--- src/rtl/clock_freq_meter.sv ---
// clock_freq_meter: counts rising edges of an asynchronous clock (sig_in) over a
// fixed gate window of clk_base cycles and publishes the count once per window.
// Optional dead-clock detection is compiled in with `define CLK_STALL_DET_EN.
//
// state | meaning
// IDLE  | not measuring, waiting for enable
// ARM   | waiting for an aligning sig_in edge (not counted)
// GATE  | counting sig_in edges for GATE_CYCLES cycles
// DONE  | one cycle, publish the result
module clock_freq_meter #(
  parameter int GATE_CYCLES  = 1000,
  parameter int COUNT_W      = 16,
  parameter int STALL_CYCLES = 256
) (
  input  logic               clk_base,
  input  logic               rst_n,
  input  logic               sig_in,
  input  logic               enable,
  output logic [COUNT_W-1:0] meas_count,
  output logic               meas_ovf,
  output logic               meas_valid,
  output logic               busy,
  output logic               clk_stall
);

  localparam int GATE_W = $clog2(GATE_CYCLES);
  localparam logic [GATE_W-1:0] GATE_LAST = GATE_W'(GATE_CYCLES - 1);

  typedef enum logic [1:0] {IDLE, ARM, GATE, DONE} state_t;

  state_t              state;
  state_t              state_nxt;
  logic                sync1;
  logic                sync2;
  logic                prev;
  logic                rise;
  logic                load_meas;
  logic [GATE_W-1:0]   gate_cnt;
  logic [COUNT_W-1:0]  edge_cnt;
  logic                ovf;

  // Two-flop synchronizer for sig_in plus edge register for rise detection.
  always_ff @(posedge clk_base) begin
    if (!rst_n) begin
      sync1 <= 1'b0;
      sync2 <= 1'b0;
      prev  <= 1'b0;
    end else begin
      sync1 <= sig_in;
      sync2 <= sync1;
      prev  <= sync2;
    end
  end

  assign rise = sync2 & ~prev;

  // State register.
  always_ff @(posedge clk_base) begin
    if (!rst_n) state <= IDLE;
    else        state <= state_nxt;
  end

  // Next-state decode, busy and the publish strobe.
  always_comb begin
    state_nxt = state;
    busy      = 1'b0;
    load_meas = 1'b0;
    case (state)
      IDLE: begin
        if (enable) state_nxt = ARM;
      end
      ARM: begin
        busy = 1'b1;
        if (!enable)   state_nxt = IDLE;
        else if (rise) state_nxt = GATE;
      end
      GATE: begin
        busy = 1'b1;
        if (!enable)                    state_nxt = IDLE;
        else if (gate_cnt == GATE_LAST) state_nxt = DONE;
      end
      DONE: begin
        busy      = 1'b1;
        load_meas = 1'b1;
        state_nxt = enable ? ARM : IDLE;
      end
      default: state_nxt = IDLE;
    endcase
  end

  // Gate timer and saturating edge counter; window restarts on the aligning edge.
  always_ff @(posedge clk_base) begin
    if (!rst_n) begin
      gate_cnt <= '0;
      edge_cnt <= '0;
      ovf      <= 1'b0;
    end else if (state == ARM && rise) begin
      gate_cnt <= '0;
      edge_cnt <= '0;
      ovf      <= 1'b0;
    end else if (state == GATE) begin
      if (gate_cnt != GATE_LAST) gate_cnt <= gate_cnt + GATE_W'(1);
      if (rise) begin
        if (edge_cnt == {COUNT_W{1'b1}}) ovf <= 1'b1;
        else                             edge_cnt <= edge_cnt + COUNT_W'(1);
      end
    end
  end

  // Result registers; meas_valid rises together with the new count.
  always_ff @(posedge clk_base) begin
    if (!rst_n) begin
      meas_count <= '0;
      meas_ovf   <= 1'b0;
      meas_valid <= 1'b0;
    end else begin
      meas_valid <= load_meas;
      if (load_meas) begin
        meas_count <= edge_cnt;
        meas_ovf   <= ovf;
      end
    end
  end

`ifdef CLK_STALL_DET_EN
  localparam int IDLE_W = $clog2(STALL_CYCLES + 1);
  localparam logic [IDLE_W-1:0] STALL_MAX = IDLE_W'(STALL_CYCLES);

  logic [IDLE_W-1:0] idle_cnt;

  // Cycles since the last detected edge, independent of FSM state.
  always_ff @(posedge clk_base) begin
    if (!rst_n)                 idle_cnt <= '0;
    else if (!enable || rise)   idle_cnt <= '0;
    else if (idle_cnt != STALL_MAX) idle_cnt <= idle_cnt + IDLE_W'(1);
  end

  assign clk_stall = (idle_cnt == STALL_MAX);
`else
  assign clk_stall = 1'b0;
`endif

endmodule

--- config.mk ---
export PLATFORM = asap7
export DESIGN_NAME = clock_freq_meter
export DESIGN_NICKNAME = d
export VERILOG_FILES = /design/src/rtl/clock_freq_meter.sv
export SDC_FILE = /design/constraint.sdc
export NUM_CORES = 1
export LEC_CHECK = 0
export ABC_AREA = 0
export BUFFER_PORTS_ARGS = -buffer_cell BUFx2_ASAP7_75t_R
export CORE_MARGIN = 2
export CORE_UTILIZATION = 60
export CORNER = BC
export DETAILED_ROUTE_END_ITERATION = 8
export PLACE_DENSITY = 0.82
export SETUP_SLACK_MARGIN = 2.0
export SLEW_MARGIN = 20
export SYNTH_ARGS = -nofsm -noshare
export SYNTH_HDL_FRONTEND = slang
export SYNTH_SLANG_ARGS = --single-unit
--- constraint.sdc ---
# times in ps, capacitances in fF
create_clock -name clk_base -period 505 [get_ports clk_base]
set_input_delay 50.5 -clock clk_base [delete_from_list [all_inputs] [get_ports clk_base]]
set_output_delay 50.5 -clock clk_base [all_outputs]
set_load 10 [all_outputs]
==> metrics.md, run 1 <==
| Metric | Value |
|---|---|
| Post-CTS Setup Repair Bufs | 0 |
| Die Area | 136 sq um |
| Synth Warn # | 1 |
| CP Data Required Time | around 540 ps |
| Area share of fa/ha/maj cells after synthesis | 0% |
| Worst Hold Class | input pin to flip-flop |
| Syn Nets | 268 |
| Total number of vias | 2267 |
| Max-cap viol count | 0 |
| Sequential Area | 14.6 sq um |
| Yosys cell types | 30 |
| Worst-margin pin slew | 203 ps |
| Simple-Gate Fraction of Synth Area | around 29% |
| Leakage power total | 23.2 nW |
| CTS buffer count | 5 |
| Hold WS | 16.5 ps |
| Pins over their slew limit | 0 |
| Worst setup SP type | flip-flop |
| Die Span Y | about 12 microns |
| Final worst-path cycle share | 45.4% |
| CP Capture Type | flip-flop |
| Root buf cell | BUFx2 |
| CP Max Fanout | 35 |
| Via density per instance | 6.89 |
| Maximum vdd ir drop | 1.47 mV |
| Commonest non-fill, non-tap cells in the layout | DFFHQNx1, INVx1, BUFx2, NAND2x1, OA211x2 |
| GR Layer Usage M4 | 1.85% |
| Clk sinks | 50 |
| Port-buffer cells | 22 |
| Ant. Diodes | 0 |
| M2 usage | 10.7% |
| Max Fclk | 4360 MHz |
| # DRC | 0 |
| Nets | 279 |
| Crit Path Category | flip-flop to flip-flop |
| Flops & latches, synth | 50 |
| Largest family of logic cells by synthesized area | simple AND/OR/NAND/NOR gates |
| Sequential share of the synthesized area | 41.3% |
| Vias in the first global route | roughly 2100 |
| Status | finished clean |
| XOR/XNOR Fraction of Synth Area | 0.909% |
| Unrepaired setup endpoints after global routing | no |
| DRT iter0 DRCs | 62 |
| TritonRoute pass-1 iters | 3 |
| Share of layout cells above drive strength 1 | 29.8% |
| Die W | between 10 and 15 microns |
| Final setup vio count | 0 |
| GR peak layer | M2 |
| Most common cell after layout, fill and taps aside | DFFHQNx1 |
| Multi-input logic area | ~18 sq um |
| H-tree depth | 2 |
| Post-DP HPWL | 413 microns |
| Total gr overflow | 0 |
| Fill cell count | between 200 and 300 |
| CTS resizes | 0 |
| Setup Skew | roughly 3.7 ps |
| Gr usage total | 5.07% |
| # rows | 27 |
| Syn Std Cell Area | 35.3 sq um |
| Post-Route WL | roughly 560 microns |
| Minimum clock period after layout | between 200 and 250 ps |
| M3 global-route usage | approximately 10% |
| Placer Congestion | 0.523 |
| First-pass GRT wire length | 930 microns |
| P&R area growth vs syn | 7.36% |
| Fin. Hold Viols | 0 |
| Setup TNS | 0 ps |
| CTS tree | done |
| Largest net degree at the start of global routing | 36 |
| Gate Count Post-Synth | 264 |
| Top Ports | 24 |
| Mean area per synthesized cell | 0.134 sq um |
| WP data arrival | 261 ps |
| Clock-pin slew on the worst setup and hold paths | a little over 30 ps |
| DR WL/cell | about 1.7 microns |
| Placeable Area | 55.5 sq um |
| Clock Latency Late Sink | 42 ps |
| Final ANT Viol Nets | 0 |
| Hold buffers post-CTS | 0 |
| Worst slew margin | 36.7% |
| Compound-Gate Fraction of Synth Area | 20.1% |
| Max Buffers Root-to-Sink | 2 |
| PD cells | between 6000 and 7000 nW/um^2 |
| Tot Pwr | 245 uW |
| Starting Density | 63.5% |
[metal layers]
layer / routed length, microns / share of wire [%]
M2: 223 / 40
M6: 0 / 0
M4: 41 / 7.4
M3: 273 / 49
M7: 0 / 0
M5: 16 / 2.9
[worst max-delay path, cell delays in order (launching register included)]
cell and delay (ps):
DFFHQNx1 65, NOR2x1 90, NAND2x1 27, OA211x2 24
[synthesized netlist by cell type (all sizes together)]
library cell	instances	area, sq um
XOR2	2	0.321
OAI21	6	0.700
AOI21	3	0.350
OA211	23	2.68
OA31	4	0.875
OA21	4	0.408
NOR3	4	0.642
AO31	6	1.40
TIELO	1	0.0437
AOI211	2	0.350
OR5	3	0.350
AND5	6	0.700
NAND2	25	2.19
DFFHQN	50	14.6
AO21	2	0.175
NOR2	9	0.846
OR3	12	1.05
AND4	6	0.612
AND3	15	1.31
INV	37	1.62
NAND3	2	0.321
BUF	18	1.41
OR2	5	0.437
OR4	11	1.14
OAI22	1	0.146
AND2	7	0.612
[metrics by stage]
stage | instances | util (%) | cell area [sq um] | worst slack (ps)
global route | 329 | 68.2 | 37.9 | 266
CTS | 329 | 68.2 | 37.9 | 280
finish | 329 | 68.2 | 37.9 | 276
global placement | 322 | 66.7 | 37.0 | 282
detailed placement | 322 | 66.7 | 37.0 | 279
floorplan | 264 | - | 35.3 | 314
[cells by family after synthesis]
group,count (synthesis)
compound gates,51
xor+xnor,2
buf+inv,55
flops,50
other cells,1
simple gates,105
[final cells by class]
type	instances	share of cell area, %
Tie cell	1	0.116
Sequential cell	50	38.5
Inverter	37	4.27
Multi-Input combinational cell	158	46.5
Timing Repair Buffer	22	4.24
Tap cell	54	4.16
Clock buffer	7	2.19
[state kept, by name, summed over array words and instances, names as in the netlist]
name / flops
meas_ovf: 1
prev: 1
sync2: 1
gate_cnt: 10
sync1: 1
state: 2
meas_valid: 1
meas_count: 16
ovf: 1
edge_cnt: 16
[path summary, 6_finish.rpt]
kind / cells after the start / start / to / slack [ps]
max: 3 / state[0] / meas_count[7] / 276
min: 2 / enable / state[0] / 17
max reg2reg: 3 / state[0] / meas_count[7] / 276
min reg2reg: 1 / sync1 / sync2 / 31
[where the power goes]
group / switching [mW] / internal [mW] / leakage [nW]
Sequential: 0.00102 / 0.149 / 8.24
Combinational: 0.00581 / 0.00187 / 14.3
Clock: 0.0464 / 0.0405 / 0.674
Total: 0.0532 / 0.191 / 23.2
Note: power is estimated with default switching activity, not from simulation.
==> run 2, diff against run 1 <==
CORE_UTILIZATION = 53   (was 60)
PLACE_DENSITY = 0.77   (was 0.82)
clock period = 210 ps   (was 505 ps; I/O delays follow)
==> run 2 against run 1 <==
Compared with the run above:
- wire length is 7.2% higher
- critical path depth is 2 higher
- setup slack worse by 260 ps
- largest cell class unchanged
==> metrics.md, run 2 (same netlist as run 1, synthesis figures left out) <==
| Metric | Value |
|---|---|
| Post-Layout Inst Area | just over 40 sq um |
| Unrepaired setup endpoints after global routing | no |
| CP Capture Type | flip-flop |
| Worst-margin pin slew | 64.8 ps |
| Vias in the first global route | 2202 |
| M3 WL post-DR | 298 microns |
| Nets | 301 |
| Most common cell after layout, fill and taps aside | DFFHQNx1 |
| Fin. Hold Viols | 0 |
| Die Area | 148 sq um |
| CTS tree | done |
| Pins over their slew limit | 0 |
| Commonest non-fill, non-tap cells in the layout | DFFHQNx1, INVx1, BUFx2, NAND2x1, OA211x2 |
| Post-CTS Setup Repair Bufs | 0 |
| Largest net degree at the start of global routing | 36 |
| Clock-pin slew on the worst setup and hold paths | 34 ps |
| Starting Density | 55.6% |
| Fill cell count | 333 |
| DR WL/cell | 1.67 microns |
| Port-buffer cells | 22 |
| Placeable Area | 63.4 sq um |
| Max Buffers Root-to-Sink | 2 |
| Via density per instance | 6.78 |
| WP data arrival | about 220 ps |
| Top Registers | edge_cnt (16), meas_count (16), gate_cnt (10) |
| Leakage power total | around 26 nW |
| Max-cap viol count | 0 |
| R2r setup slk | ~16 ps |
| CP Max Fanout | 6 |
| Ant. Diodes | 0 |
| Setup Skew | 5.04 ps |
| Worst setup SP type | flip-flop |
| Crit Path Category | flip-flop to flip-flop |
| # rows | 29 |
| PD cells | 16000 nW/um^2 |
| Placement Cell Area | 38.8 sq um |
| Final ANT Viol Nets | 0 |
| M4 WL | 38 microns |
| Gr usage total | ~5% |
| Clock Latency Late Sink | 43 ps |
| # DRC | 0 |
| Share of layout cells above drive strength 1 | 35.2% |
| Max Fclk | 5150 MHz |
| Post-Route WL | a little under 600 microns |
| Minimum clock period after layout | 194 ps |
| Final setup vio count | 0 |
| Worst Hold Class | input pin to flip-flop |
| DRT iter0 DRCs | 70 |
| P&R area growth vs syn | 14.1% |
| Die W | 12.2 microns |
| Routed M2 length | 242 microns |
| CP Data Required Time | 241 ps |
| Status | finished clean |
| TritonRoute pass-1 iters | 4 |
| H-tree depth | 2 |
| First-pass GRT wire length | 995 microns |
| Die Span Y | 12.2 microns |
| Total gr overflow | 0 |
| Placer Congestion | 0.557 |
| Final worst-path cycle share | 92.4% |
| Maximum vdd ir drop | 4.51 mV |
| CTS buffer count | 5 |
| Post-DP HPWL | approximately 450 microns |
| Clk sinks | 50 |
| Worst slew margin | 79.8% |
| Top Ports | 24 |
| Total number of vias | 2412 |
| Root buf cell | BUFx2 |
| Setup TNS | 0 ps |
## run 2: cell type report
cell class	instances	area [sq um]	area share [%]
Tap cell	58	1.69	4.20
Multi-Input combinational cell	158	17.6	43.8
Clock buffer	8	1.15	2.86
Inverter	37	1.62	4.02
Tie cell	1	0.0437	0.109
Sequential cell	50	14.6	36.2
Timing Repair Buffer	44	3.53	8.77
## run 2: final timing paths
kind,cells past startpoint,startpoint,end
min,2,rst_n,meas_valid
min reg2reg,1,sync1,sync2
max,5,edge_cnt[2],ovf
max reg2reg,5,edge_cnt[2],ovf
## run 2: layer usage
layer / vias up / global-route usage, % / share of wire [%]
M1: 983 / - / -
M2: 1309 / 10.9 / 41
M3: 100 / 10.3 / 50
M4: 20 / 1.44 / 6.4
M5: 0 / 1.26 / 2.5
M6: 0 / 0 / 0
M7: - / 0 / 0
## run 2: power by group
part	internal (mW)	switching (mW)	leakage (nW)	total (mW)
clock	0.140	0.119	0.989	0.259
sequential	0.358	0.00128	8.24	0.360
combinational	0.00717	0.0162	17.1	0.0234
total	0.506	0.137	26.3	0.642
## run 2: critical path, stage by stage (launching register included)
cell and delay (ps):
DFFHQNx1 43, OR4x1 37, OR5x1 45, BUFx3 23, OR3x1 23, AOI21x1 9
## run 2: repair_timing
action / 4_1_cts / 5_1_grt
hold buffers: 4 / 0
resized for setup: 0 / 0
hold endpoints to repair: 3 / 0
## run 2: stage by stage
| stage | setup slack [ps] | cells | util (%) | hold WS (ps) | total power, mW |
|---|---|---|---|---|---|
| after floorplan | 19.3 | 264 | - | 20.5 | 0.391 |
| after global placement | 25.0 | 344 | 61.1 | 33.5 | 0.396 |
| after detailed placement | 21.9 | 344 | 61.1 | 33.6 | 0.396 |
| after CTS | 15.6 | 356 | 63.4 | 7.08 | 0.642 |
| after global routing | 9.32 | 356 | 63.4 | 7.40 | 0.656 |
| final | 15.9 | 356 | 63.4 | 6.99 | 0.642 |
==> run 3, diff against run 2 <==
--- a/config.mk
+++ b/config.mk
@@ -10,6 +10,6 @@
 export CORE_MARGIN = 2
-export CORE_UTILIZATION = 53
+export CORE_UTILIZATION = 59
 export CORNER = BC
 export DETAILED_ROUTE_END_ITERATION = 8
-export PLACE_DENSITY = 0.77
+export PLACE_DENSITY = 0.81
 export SETUP_SLACK_MARGIN = 2.0
==> constraint.sdc (replaced) <==
# times in ps, capacitances in fF
create_clock -name clk_base -period 190 [get_ports clk_base]
set_input_delay 19 -clock clk_base [delete_from_list [all_inputs] [get_ports clk_base]]
set_output_delay 19 -clock clk_base [all_outputs]
set_load 2 [all_outputs]
==> run 3 against run 2 <==
Compared with the run above:
- sequential power grew 10%
- first-iteration DRC count shrank 4.3%
- fmax is 5.5% higher
- clock skew fell by 0.061 ps
- highest routed layer unchanged
- final cell count up 2.0%
- via count down 0.46%
- sequential cell count unchanged
- worst hold slack improved by 1.6 ps
- critical path depth stayed put
- wire length down 0.67%
- die area down 6.9%
==> metrics.md, run 3 (same netlist as run 1, synthesis figures left out) <==
| Metric | Value |
|---|---|
| Minimum clock period after layout | 184 ps |
| Pins over their slew limit | 0 |
| Max Fclk | 5440 MHz |
| Clk sinks | 50 |
| Die Area | 138 sq um |
| Top layer in use | M5 |
| Leakage power total | 27.5 nW |
| Most common cell after layout, fill and taps aside | DFFHQNx1 |
| Pre-CTS WS | 7.72 ps |
| Placement Cell Area | 39.5 sq um |
| Post-DP HPWL | approximately 460 microns |
| Total gr overflow | 0 |
| Ant. Diodes | 0 |
| Die W | 11.7 microns |
| Worst Hold Class | input pin to flip-flop |
| Post-Layout Inst Area | about 41 sq um |
| Root buf cell | BUFx2 |
| Setup Skew | approximately 5.0 ps |
| Vias in the first global route | 2235 |
| Final ANT Viol Nets | 0 |
| P&R area growth vs syn | 15.6% |
| CP peak stage delay | 46 ps |
| Unrepaired setup endpoints after global routing | yes |
| CP Data Required Time | approximately 220 ps |
| Via density per instance | 6.61 |
| Top Registers | edge_cnt (16), meas_count (16), gate_cnt (10) |
| M4 WL | 48 microns |
| Final worst slack | 6.07 ps |
| Slowest stage cell, crit path | OR5x1 |
| Worst-margin pin slew | approximately 62 ps |
| CTS buffer count | 5 |
| TritonRoute pass-1 iters | 3 |
| Final worst-path cycle share | 96.8% |
| Worst slew margin | between 80% and 90% |
| Worst Path Buf+Inv | 1 |
| DR WL/cell | 1.63 microns |
| CTS tree | done |
| Port-buffer cells | 22 |
| Final setup vio count | 0 |
| Commonest non-fill, non-tap cells in the layout | DFFHQNx1, INVx1, BUFx2, BUFx3, NAND2x1 |
| Top Ports | 24 |
| # rows | 28 |
| M3 WL post-DR | 295 microns |
| Largest net degree at the start of global routing | 27 |
| Clock-pin slew on the worst setup and hold paths | 32 ps |
| WP data arrival | 214 ps |
| CP Capture Type | flip-flop |
| # DRC | 0 |
| Post-Route WL | around 600 microns |
| Total number of vias | 2401 |
| Fin. Hold Viols | 0 |
| Status | finished clean |
| DRT iter0 DRCs | 67 |
| Sequential Area | 14.6 sq um |
| Placeable Area | 58.0 sq um |
| Final core utilization | 70.3% |
| Top Family by Delay on Critical Path | simple AND/OR/NAND/NOR gates |
| First-pass GRT wire length | 972 microns |
| Starting Density | 60.8% |
| H-tree depth | 2 |
| Die Span Y | 11.7 microns |
| Max Buffers Root-to-Sink | 2 |
| Maximum vdd ir drop | 4.56 mV |
| Nets | 311 |
| CP Max Fanout | 8 |
| Gr usage total | 5.31% |
| Crit Path Category | flip-flop to flip-flop |
| Routed M2 length | 230 microns |
| Worst setup SP type | flip-flop |
| Multi-input logic area | 17.6 sq um |
| Clock Latency Late Sink | 43 ps |
| Max-cap viol count | 0 |
| Placer Congestion | 0.525 |
| PD cells | 16000 nW/um^2 |
| Fill cell count | roughly 310 |
| CP Cell Sequence | OR4x1 > OR5x1 > BUFx6f > OA31x2 > NOR3x1 |
| Share of layout cells above drive strength 1 | approximately 37% |
[run 3: worst paths after layout]
| path | start | to | slack, ps | cells after the start |
|---|---|---|---|---|
| max reg2reg | edge_cnt[2] | edge_cnt[7] | 6 | 5 |
| max | edge_cnt[2] | edge_cnt[7] | 6 | 5 |
| min reg2reg | sync1 | sync2 | 35 | 1 |
| min | enable | state[0] | 9 | 4 |
[run 3: metrics by stage]
stage,power [mW],instances,hold slack [ps],setup TNS (ps)
finish,0.652,363,8.59,0
global route,0.664,363,6.94,-0.0355
CTS,0.651,362,8.17,0
detailed placement,0.434,351,31.7,0
global placement,0.434,351,31.4,0
floorplan,0.429,264,18.5,0
[run 3: tightest hold or removal path, cell delays in order]
cell and delay (ps):
BUFx2 10, BUFx2 12, BUFx2 12, AND4x1 10
[run 3: layer usage]
layer,GRT usage [%],vias up
M7,0,-
M6,0,0
M5,1.62,0
M4,1.49,21
M3,11.3,99
M2,11.2,1281
M1,-,1000
[run 3: layout make-up]
| type | count | area share (%) |
|---|---|---|
| Multi-Input combinational cell | 158 | 43.2 |
| Sequential cell | 50 | 35.8 |
| Timing Repair Buffer | 54 | 10.9 |
| Tap cell | 56 | 4.00 |
| Inverter | 37 | 3.97 |
| Clock buffer | 7 | 2.04 |
| Tie cell | 1 | 0.107 |
[run 3: what timing repair did]
item                                    in CTS  in global routing
setup buffers                                0                  1
hold endpoints to repair                     3                  0
hold buffers                                 4                  0
gates resized for setup                      0                  1
endpoints found under the setup margin       0                  5
[run 3: power breakdown]
part           switching, mW  internal, mW  leakage [nW]
registers            0.00116         0.396          8.24
logic                 0.0144       0.00867          18.6
clock network          0.124         0.108         0.674
